[src/rtl/pe_pkg.sv]
// Shared constants for the PE_R job scheduler: scheme codes, pipeline depth, FSM encoding.
package pe_pkg;

    localparam int unsigned PIPE_NUM = 4;

    localparam logic [1:0] SCHEME0 = 2'b00;
    localparam logic [1:0] SCHEME1 = 2'b01;
    localparam logic [1:0] SCHEME2 = 2'b10;
    localparam logic [1:0] SCHEME3 = 2'b11;

    localparam int unsigned ST_W = 2;
    localparam logic [ST_W-1:0] ST_RUN   = 2'd0;
    localparam logic [ST_W-1:0] ST_DRAIN = 2'd1;
    localparam logic [ST_W-1:0] ST_DONE  = 2'd2;

endpackage

[src/rtl/rr_arb2.sv]
// Two-way round-robin arbiter; the pointer moves to the loser after every grant.
module rr_arb2 (
    input  logic       clk,
    input  logic       rst_n,
    input  logic       en,
    input  logic [1:0] valid,
    output logic [1:0] grant
);

    logic rr_q;

    always_comb begin
        grant = 2'b00;
        if (en) begin
            if (valid == 2'b11) begin
                grant = rr_q ? 2'b10 : 2'b01;
            end else begin
                grant = valid;
            end
        end
    end

    always_ff @(posedge clk or negedge rst_n) begin
        if (!rst_n) begin
            rr_q <= 1'b0;
        end else if (grant != 2'b00) begin
            rr_q <= grant[0];
        end
    end

endmodule

[src/rtl/pe_r_sched.sv]
// Issues jobs from two requesters into the PE_R pipeline and tags the results
// that emerge PIPE_NUM cycles later; supports draining the pipeline on request.
module pe_r_sched #(
    parameter int unsigned BITWIDTH   = 18,
    parameter int unsigned CORDIC_NUM = 14,
    parameter int unsigned PIPE_NUM   = pe_pkg::PIPE_NUM,
    parameter int unsigned TAG_W      = 4
) (
    input  logic                    clk,
    input  logic                    rst_n,
    input  logic                    req0_valid,
    output logic                    req0_ready,
    input  logic [1:0]              req0_scheme,
    input  logic [1:0]              req0_idle,
    input  logic [CORDIC_NUM-1:0]   req0_angle0,
    input  logic [CORDIC_NUM-1:0]   req0_angle1,
    input  logic [4*BITWIDTH-1:0]   req0_data,
    input  logic [TAG_W-1:0]        req0_tag,
    input  logic                    req1_valid,
    output logic                    req1_ready,
    input  logic [1:0]              req1_scheme,
    input  logic [1:0]              req1_idle,
    input  logic [CORDIC_NUM-1:0]   req1_angle0,
    input  logic [CORDIC_NUM-1:0]   req1_angle1,
    input  logic [4*BITWIDTH-1:0]   req1_data,
    input  logic [TAG_W-1:0]        req1_tag,
    output logic [1:0]              pe_idle,
    output logic [1:0]              pe_scheme,
    output logic [CORDIC_NUM-1:0]   pe_angle0,
    output logic [CORDIC_NUM-1:0]   pe_angle1,
    output logic [4*BITWIDTH-1:0]   pe_data,
    output logic                    rsp_valid,
    output logic                    rsp_id,
    output logic [TAG_W-1:0]        rsp_tag,
    input  logic                    drain_req,
    output logic                    drain_done,
    output logic [2:0]              inflight
);

    import pe_pkg::*;

    logic [ST_W-1:0]     state_q, state_d;
    logic                issue_en;
    logic [1:0]          grant;
    logic                issue;
    logic [TAG_W-1:0]    issue_tag;
    logic [PIPE_NUM-1:0] sr_valid;
    logic [PIPE_NUM-1:0] sr_id;
    logic [TAG_W-1:0]    sr_tag [PIPE_NUM];
    logic [2:0]          inflight_q, inflight_d;
    logic                drain_done_q;

    // Readiness never looks at PE_R results, so no loop through the datapath.
    assign issue_en   = rst_n && (state_q == ST_RUN) && !drain_req;
    assign issue      = |grant;
    assign req0_ready = grant[0];
    assign req1_ready = grant[1];

    rr_arb2 u_arb (
        .clk   (clk),
        .rst_n (rst_n),
        .en    (issue_en),
        .valid ({req1_valid, req0_valid}),
        .grant (grant)
    );

    always_comb begin
        pe_idle   = 2'b11;
        pe_scheme = '0;
        pe_angle0 = '0;
        pe_angle1 = '0;
        pe_data   = '0;
        issue_tag = '0;
        if (grant[0]) begin
            pe_idle   = req0_idle;
            pe_scheme = req0_scheme;
            pe_angle0 = req0_angle0;
            pe_angle1 = req0_angle1;
            pe_data   = req0_data;
            issue_tag = req0_tag;
        end else if (grant[1]) begin
            pe_idle   = req1_idle;
            pe_scheme = req1_scheme;
            pe_angle0 = req1_angle0;
            pe_angle1 = req1_angle1;
            pe_data   = req1_data;
            issue_tag = req1_tag;
        end
    end

    // Job identity travels alongside PE_R so it lines up with its result.
    always_ff @(posedge clk or negedge rst_n) begin
        if (!rst_n) begin
            sr_valid <= '0;
            sr_id    <= '0;
            for (int i = 0; i < int'(PIPE_NUM); i++) begin
                sr_tag[i] <= '0;
            end
        end else begin
            sr_valid  <= {sr_valid[PIPE_NUM-2:0], issue};
            sr_id     <= {sr_id[PIPE_NUM-2:0], grant[1]};
            sr_tag[0] <= issue_tag;
            for (int i = 1; i < int'(PIPE_NUM); i++) begin
                sr_tag[i] <= sr_tag[i-1];
            end
        end
    end

    assign rsp_valid = sr_valid[PIPE_NUM-1];
    assign rsp_id    = sr_id[PIPE_NUM-1];
    assign rsp_tag   = sr_tag[PIPE_NUM-1];

    assign inflight_d = inflight_q + 3'(issue) - 3'(rsp_valid);

    always_comb begin
        state_d = state_q;
        case (state_q)
            ST_RUN:   if (drain_req) state_d = ST_DRAIN;
            ST_DRAIN: if (inflight_d == 3'd0) state_d = ST_DONE;
            ST_DONE:  if (!drain_req) state_d = ST_RUN;
            default:  state_d = ST_RUN;
        endcase
    end

    always_ff @(posedge clk or negedge rst_n) begin
        if (!rst_n) begin
            state_q      <= ST_RUN;
            inflight_q   <= 3'd0;
            drain_done_q <= 1'b0;
        end else begin
            state_q      <= state_d;
            inflight_q   <= inflight_d;
            drain_done_q <= (state_d == ST_DONE);
        end
    end

    assign inflight   = inflight_q;
    assign drain_done = drain_done_q;

endmodule

[config.mk]
export PLATFORM = ihp-sg13g2
export DESIGN_NAME = pe_r_sched
export DESIGN_NICKNAME = d
export VERILOG_FILES = /design/src/rtl/pe_pkg.sv /design/src/rtl/rr_arb2.sv /design/src/rtl/pe_r_sched.sv
export SDC_FILE = /design/constraint.sdc
export NUM_CORES = 1
export LEC_CHECK = 0
export ABC_CLOCK_PERIOD_IN_PS = 2600
export BUFFER_PORTS_ARGS = -buffer_cell sg13g2_buf_1
export CAP_MARGIN = 40
export CORE_MARGIN = 24
export CORE_UTILIZATION = 38
export CTS_BUF_LIST = sg13g2_buf_16
export CTS_CLUSTER_SIZE = 5
export DETAILED_ROUTE_END_ITERATION = 7
export GPL_TIMING_DRIVEN = 1
export PLACE_DENSITY_LB_ADDON = 0.1
export RECOVER_POWER = 50
export SKIP_CTS_REPAIR_TIMING = 1
export SYNTH_ARGS = -nofsm -noshare
export SYNTH_HDL_FRONTEND = slang
export SYNTH_SLANG_ARGS = --single-unit
[constraint.sdc]
create_clock -name clk -period 2.6 [get_ports clk]
set_clock_uncertainty 0.2 [all_clocks]
set_input_delay 0.13 -clock clk [delete_from_list [all_inputs] [get_ports clk]]
set_output_delay 0.13 -clock clk [all_outputs]
set_load 0.005 [all_outputs]
==> results_dict.tcl, run 1 <==
set metrics [dict create \
    drtPass1Iterations 4 \
    via_per_inst 5.80 \
    clock_sinks 30 \
    rows 27 \
    p_leak_nw 256 \
    hold_viol 10 \
    vias 4048 \
    rr_startpoint "u_arb.rr_q" \
    violations "negative hold slack" \
    finalSetupViolCount 0 \
    path_class "register to register" \
    cp_top_family "buffers and inverters" \
    antenna_found_initial 0 \
    grt_pass1_wl_um 32000 \
    period_needed_ps 1940 \
    critical-path-slowest-cell "dlygate4sd3_1" \
    crit_top_cell "buf_1" \
    synth-seq-cells 30 \
    areaGrowthSynthToFinish_pct 74.6 \
    rsz0062_at_grt "false" \
    antenna_cells 0 \
    synth_area_mm2 0.00415 \
    drive_above_1_share 0.0143 \
    root_buffer "buf_16" \
    portBuffers 336 \
    worst-path-buf-inv 4 \
    rrSetupSlack_ps 660 \
    grt_pass1_vias 3900 \
    wl_per_cell_um 33.2 \
    crit_start "u_arb.rr_q" \
    cts_tree "done" \
    detail-route-antenna-nets 0 \
    layout.nets 919 \
    syn-num-nets 544 \
    die_w_um 153 \
    ctsLongestPathBuffers 2 \
    cpPeakStageDelay_ps 400 \
    cts_made_buffers 9 \
    tapCellCount 0 \
    crit_path_end "sr_tag[12]" \
    clk_latency_ps 160 \
    syn_inst 323 \
    dpl.hpwl_um 20400 \
    path_cells "nand2b_1 > and2_1 > buf_1 > buf_1 > buf_1 > a22oi_1 > dlygate4sd3_1 > nor2_1" \
    outcome "finished with violations" \
    yosysUniqueCellTypes 23 \
    start_kind "register" \
    core_area_mm2 0.0106 \
    drc 0 \
    fmax_mhz 516 \
    yosysWarnings 1 \
    maxSlewViolCount 0 \
    post-route-period-util 0.745 \
    r2r_cells 8 \
    postSynthAreaPerCell_um2 12.9 \
    arrival_ps 1770 \
    endpoint_kind "register" \
    fp.dieArea_mm2 0.0233 \
    start_util 0.391 \
    gr-total-overflow 0 \
    slew-limit-headroom 0.893 \
    track_usage 0.128 \
    drv_fanout 0 \
    gp_congestion 0.693 \
    hold_ws_ps -19.3 \
    crit_fanout 8 \
    htree_num_levels 3 \
    clk_pin_slew_ps 20 \
    max_slew.worst_pin.slew_ps 268 \
    fin_setup_tns_ps 0 \
    power_w 0.00205 \
    ir_worst_vdd_mv 4.98 \
    maxCapViolCount 0 \
    required_ps 2430 \
    ys_seq_area_frac 0.354 \
    pin_count 337 \
    r2r-end "sr_tag[12]" \
    power_density_mw_per_mm2 282 \
    grt_max_degree 9 \
    wl_metal3_um 9800 \
    cp_num_cells 8 \
    dieHeight_um 153 \
    metal4WireLength_um 1570 \
    drt_iter0_drc 298 \
    wl_metal2_um 11800 \
    hold_path.class "input port to register" \
    drt-total-wl_um 23200 \
]
==> cell families after synthesis <==
logic type             count (synthesis)  share of synthesized area
AND/OR/NAND/NOR                      126                      0.228
AO/OA/AOI/OAI                        112                      0.291
buffers and inverters                 49                      0.103
flip-flops                            30                      0.354
XOR/XNOR                               3                     0.0105
multiplexers                           3                     0.0131
==> synthesized netlist by cell type <==
cell type,number,area [um^2]
o21ai_1,2,18.1
nand3_1,2,18.1
or2_1,3,27.2
buf_8,3,70.8
buf_2,16,145
inv_2,1,7.26
nand2_1,2,14.5
nor2b_1,3,27.2
inv_1,8,43.5
nor3_1,1,9.07
xor2_1,1,14.5
buf_1,20,145
xnor2_1,2,29.0
and2_1,1,9.07
nor2_2,1,10.9
nor2_1,109,791
a22oi_1,108,1170
nor2b_2,1,12.7
a21oi_1,2,18.1
mux2_1,3,54.4
buf_4,1,14.5
nand2b_1,3,27.2
dfrbpq_1,30,1470
==> area by class of cell <==
cell class / count / area (um^2)
clock inverters: 2 / 10.9
repair buffers: 404 / 3060
inverters: 9 / 49.0
clock buffers: 9 / 408
fillers: 548 / 3380
multi-input cells: 244 / 2250
flip-flops and latches: 30 / 1470
==> worst register-to-register path: stages, from the launching register on <==
cell,delay [ps]
dfrbpq_1,180
nand2b_1,90
and2_1,190
buf_1,210
buf_1,200
buf_1,210
a22oi_1,100
dlygate4sd3_1,400
nor2_1,50
==> sequential cells by signal, indices dropped and copies added, names as in the netlist <==
signal / count
inflight: 3
sr_valid: 4
rsp_tag: 4
sr_id: 4
u_arb.rr_q: 1
sr_tag: 12
state_q: 2
==> how the worst min path moves through the flow <==
stage	startpoint	to	slack (ps)	cells past startpoint
6_report	req0_tag[1]	sr_tag[13]	-20	3
5_1_grt	sr_tag[15]	sr_tag[11]	0.6	0
4_1_cts	req1_tag[1]	sr_tag[13]	-50	3
3_5_place_dp	sr_id[1]	sr_id[2]	-20	0
3_3_place_gp	sr_id[0]	sr_id[1]	-20	0
2_1_floorplan	sr_tag[4]	rsp_tag[0]	-20	0
==> per-layer routing <==
layer	vias to the layer above	part of all wire	global-route usage
Metal1	1930	-	-
Metal2	1913	0.51	0.335
Metal3	199	0.42	0.186
Metal4	6	0.068	0.00833
Metal5	-	0.0036	0.00151
==> stage by stage <==
step / util / cells / instance area (um^2) / hold WS, ps / setup slack [ps]
after floorplan: - / 323 / 4150 / -16.4 / 1540
after global placement: 0.622 / 673 / 6610 / -15.8 / 985
after global routing: 0.682 / 698 / 7250 / 0.621 / 524
final: 0.682 / 698 / 7250 / -19.3 / 663
after detailed placement: 0.622 / 673 / 6610 / -15.8 / 899
after CTS: 0.661 / 684 / 7030 / -48.3 / 790
==> placed cells by master (no fill, tap or decap) <==
cell type,n
nand2_1,2
mux2_1,3
xor2_1,1
nand3_1,2
nor2b_2,1
o21ai_1,2
nor2_1,110
a22oi_1,108
buf_1,390
xnor2_1,2
or2_1,3
inv_1,11
dlygate4sd3_1,14
dfrbpq_1,30
and2_1,1
buf_16,9
a21oi_1,2
nand2b_1,3
nor2b_1,3
nor3_1,1
==> where the power goes <==
group          switching, W  total [W]  internal (W)
sequential        0.0000355   0.000765      0.000730
combinational      0.000344   0.000610      0.000265
clock              0.000167   0.000670      0.000503
total              0.000547    0.00205       0.00150
Note: power is estimated with default switching activity, not from simulation.
==> inputs of run 2 (changes only) <==
Settings changed: ABC_CLOCK_PERIOD_IN_PS 2600 to 1600, CORE_UTILIZATION 38 to 32.
Clock period 2.6 ns to 1.6 ns, I/O delays scaled along.
==> results_dict.tcl, run 2 (synthesis results as in run 1) <==
set metrics [dict create \
    outcome "finished with violations" \
    violations "negative hold slack" \
    fp.dieArea_mm2 0.0262 \
    vias 3928 \
    fmax_mhz 679 \
    start_kind "register" \
    via_per_inst 5.43 \
    rows 29 \
    clock_sinks 30 \
    rsz0062_at_grt "false" \
    nFillCells 702 \
    ir_worst_vdd_mv 8.53 \
    placed_cell_area_mm2 0.00675 \
    power_w 0.00338 \
    arrival_ps 1190 \
    multi_input_area_mm2 0.00227 \
    drc 0 \
    htree_num_levels 3 \
    layout_commonest_cell "buf_1" \
    cts_tree "done" \
    place_inst 689 \
    endpoint_kind "primary output" \
    track_usage 0.110 \
    grt_pass1_wl_um 31000 \
    crit_top_cell "buf_2" \
    crit_fanout 8 \
    clk_pin_slew_ps 20 \
    path_class "register to primary output" \
    tapCellCount 0 \
    grt_max_degree 9 \
    power_density_mw_per_mm2 448 \
    wl_per_cell_um 31.5 \
    hold_ws_ps -7.34 \
    setup_slack_ps 127 \
    dieHeight_um 162 \
    drt_iter0_drc 246 \
    path_cells "nand2b_1 > and2_2 > buf_4 > buf_2 > buf_2 > a22oi_1 > nor2_1 > buf_1" \
    start_util 0.333 \
    required_ps 1320 \
    antenna_cells 0 \
    layout.nets 944 \
    die_w_um 162 \
    layout.cells.non_filler 723 \
    finalSetupViolCount 0 \
    drv_fanout 0 \
    hold_viol 7 \
    slew-limit-headroom 0.905 \
    detail-route-antenna-nets 0 \
    drive_above_1_share 0.0360 \
    pin_count 337 \
    dpl.hpwl_um 20000 \
    wl_metal3_um 9390 \
    root_buffer "buf_16" \
    mostFrequentLayoutCells "buf_1, nor2_1, a22oi_1" \
    drtPass1Iterations 4 \
    gp_congestion 0.703 \
    regArea_mm2 0.00147 \
    final_cell_area_mm2 0.00755 \
    cpPeakStageDelay_ps 190 \
    portBuffers 336 \
    maxSlewViolCount 0 \
    maxCapViolCount 0 \
    pre_cts_ws_ps 124 \
    drt-total-wl_um 22800 \
    antenna_found_initial 0 \
    grt_pass1_vias 3781 \
    gr-total-overflow 0 \
    areaGrowthSynthToFinish_pct 81.7 \
    core_area_mm2 0.0125 \
    max_slew.worst_pin.slew_ps 239 \
    utilization 0.605 \
    p_leak_nw 352 \
    post-route-period-util 0.921 \
    critical-path-slowest-cell "dfrbpq_1" \
    period_needed_ps 1470 \
    largest_reg_flops 12 \
    clk_latency_ps 160 \
    hold_path.class "register to register" \
    ctsLongestPathBuffers 2 \
    metal4WireLength_um 956 \
    cts_made_buffers 9 \
    top_register "sr_tag" \
    wl_metal2_um 12400 \
]
==> run 2: cell count changes in the layout (fill, tap and decap cells not counted), sizes merged <==
cell / previous run / this run
buf: 399 / 417
dlygate4sd3: 14 / 21
==> run 2: final timing paths <==
path	slack, ps	cells after the start	startpoint	endpoint
max	130	8	u_arb.rr_q	pe_data[36]
min	-7	0	sr_valid[0]	sr_valid[1]
max reg2reg	150	6	u_arb.rr_q	sr_tag[15]
min reg2reg	-7	0	sr_valid[0]	sr_valid[1]
max in group asynchronous	800	3	rst_n	sr_tag[6]
min in group asynchronous	100	2	rst_n	inflight[2]
==> run 2: power breakdown <==
| part | total (W) | internal [W] | switching (W) |
|---|---|---|---|
| Sequential | 0.00124 | 0.00119 | 0.0000521 |
| Clock | 0.00109 | 0.000818 | 0.000267 |
| Combinational | 0.00106 | 0.000491 | 0.000565 |
| Total | 0.00338 | 0.00249 | 0.000884 |
==> run 2: critical path, delay by kind of cell (launching register included) <==
kind,cells,cell delay (ps)
buffers and inverters,4,470
and+or+nand+nor,3,300
DFF,1,190
AOI/OAI and AO/OA,1,70
==> run 2: routing by layer <==
metal   share of wire  up-vias  track usage
Metal3           0.41      161        0.164
Metal2           0.54     1782        0.288
Metal1              -     1981            -
Metal4          0.042        4      0.00431
Metal5        0.00057        -            0
==> run 2: final cells by class <==
| cell class | instances | share of cell area |
|---|---|---|
| timing repair buffer | 429 | 0.443 |
| multi-input combinational | 244 | 0.300 |
| sequential | 30 | 0.195 |
| clock buffer | 9 | 0.0541 |
| inverter | 9 | 0.00673 |
| clock inverter | 2 | 0.00144 |
==> run 2: metrics by stage <==
step           hold slack, ps  setup TNS (ps)
4_1_cts                 -96.6            -293
5_1_grt                 0.600               0
6_report                -7.34               0
3_3_place_gp            -15.9               0
3_5_place_dp            -15.8               0
2_1_floorplan           -23.0               0
==> inputs of run 3 (changes only) <==
Settings changed: ABC_CLOCK_PERIOD_IN_PS 1600 to 1500, CORE_UTILIZATION 32 to 35.
Clock period 1.6 ns to 1.5 ns, I/O delays scaled along.
==> results_dict.tcl, run 3 (synthesis results as in run 1) <==
set metrics [dict create \
    slew-limit-headroom 0.900 \
    drc 0 \
    layout.nets 946 \
    drt_iter0_drc 266 \
    clock_sinks 30 \
    rsz0062_at_grt "true" \
    pin_count 337 \
    track_usage 0.125 \
    crit_top_cell "buf_1" \
    cp_num_cells 7 \
    grt_max_degree 9 \
    path_class "register to primary output" \
    drtPass1Iterations 4 \
    path_cells "a21oi_1 > buf_2 > buf_1 > buf_1 > a22oi_1 > nor2_1 > buf_1" \
    cp_top_family "buffers and inverters" \
    via_per_inst 5.68 \
    cts_tree "done" \
    worst-path-buf-inv 4 \
    crit_start "u_arb.rr_q" \
    maxCapViolCount 0 \
    finalSetupViolCount 0 \
    crit_fanout 8 \
    fin_setup_tns_ps 0 \
    cpPeakStageDelay_ps 200 \
    tapCellCount 0 \
    p_leak_nw 291 \
    drive_above_1_share 0.0538 \
    areaGrowthSynthToFinish_pct 84.0 \
    hold_viol 9 \
    hold_ws_ps -10.4 \
    grt_pass1_vias 3974 \
    hold_path.class "register to register" \
    fmax_mhz 674 \
    rr_startpoint "state_q[1]" \
    endpoint_kind "primary output" \
    mostFrequentLayoutCells "buf_1, nor2_1, a22oi_1" \
    core_area_mm2 0.0115 \
    maxSlewViolCount 0 \
    pre_cts_ws_ps 123 \
    fp.dieArea_mm2 0.0246 \
    period_needed_ps 1480 \
    layout_commonest_cell "buf_1" \
    r2r-end "inflight[1]" \
    crit_path_end "pe_data[21]" \
    clk_latency_ps 160 \
    top_register "sr_tag" \
    clk_pin_slew_ps 20 \
    dpl.hpwl_um 21200 \
    antenna_found_initial 0 \
    utilization 0.666 \
    ctsLongestPathBuffers 2 \
    largest_reg_flops 12 \
    drt-total-wl_um 24100 \
    detail-route-antenna-nets 0 \
    portBuffers 336 \
    rows 28 \
    required_ps 1220 \
    outcome "finished with violations" \
    ir_worst_vdd_mv 8.87 \
    die_w_um 157 \
    grt_pass1_wl_um 32300 \
    power_density_mw_per_mm2 478 \
    r2r_cells 5 \
    gp_congestion 0.661 \
    root_buffer "buf_16" \
    critical-path-slowest-cell "buf_1" \
    cts_made_buffers 9 \
    wl_per_cell_um 33.3 \
    vias 4121 \
    dieHeight_um 157 \
    arrival_ps 1210 \
    setup_slack_ps 16.6 \
    start_kind "register" \
    post-route-period-util 0.989 \
    rrSetupSlack_ps 280 \
    antenna_cells 0 \
    violations "negative hold slack" \
    max_slew.worst_pin.slew_ps 250 \
    nFillCells 618 \
    htree_num_levels 3 \
    start_util 0.362 \
    drv_fanout 0 \
    gr-total-overflow 0 \
]
## run 3: cell count changes in the layout (fill, tap and decap cells not counted)
cell / change
buf_8: +5
a21oi_2: -1
a21oi_1: +1
buf_2: +9
nor2_2: +1
dlygate4sd3_1: -1
buf_4: -1
nor2_1: -1
buf_1: -10
## run 3: metrics by stage
step                std cells  total power [W]  hold WS [ps]  cell area (um^2)
finish                    725          0.00365         -10.4              7640
global route              725          0.00382         -1.65              7640
CTS                       702          0.00356          -106              7230
detailed placement        691          0.00240         -15.8              6810
global placement          690          0.00237         -16.3              6800
floorplan                 323          0.00191         -28.0              4150
## run 3: layout make-up
cell class | instances | area (um^2) | share of cell area
clock buffers | 9 | 408 | 0.0534
clock inverters | 2 | 10.9 | 0.00142
inverters | 9 | 50.8 | 0.00665
multi-input cells | 244 | 2270 | 0.297
flip-flops and latches | 30 | 1470 | 0.192
repair buffers | 431 | 3440 | 0.450
## run 3: power breakdown
part	total (W)	internal, W	switching, W
Clock	0.00116	0.000873	0.000289
Combinational	0.00117	0.000555	0.000615
Sequential	0.00132	0.00126	0.0000574
## run 3: per-layer routing
metal	vias to the layer above	track usage	routed length (um)
Metal1	1987	-	-
Metal2	1907	0.316	11800
Metal3	205	0.181	9950
Metal4	22	0.0109	2000
Metal5	-	0.00702	419
## run 3: how the worst min path moves through the flow
| stage | cells past startpoint | startpoint | to | slack [ps] |
|---|---|---|---|---|
| 6_report | 0 | sr_tag[13] | sr_tag[9] | -10 |
| 5_1_grt | 0 | sr_tag[8] | sr_tag[4] | -2 |
| 4_1_cts | 3 | req1_tag[3] | sr_tag[15] | -110 |
| 3_5_place_dp | 0 | sr_tag[6] | rsp_tag[2] | -20 |
| 3_3_place_gp | 0 | sr_tag[15] | sr_tag[11] | -20 |
| 2_1_floorplan | 0 | rst_n | inflight[0] | -30 |
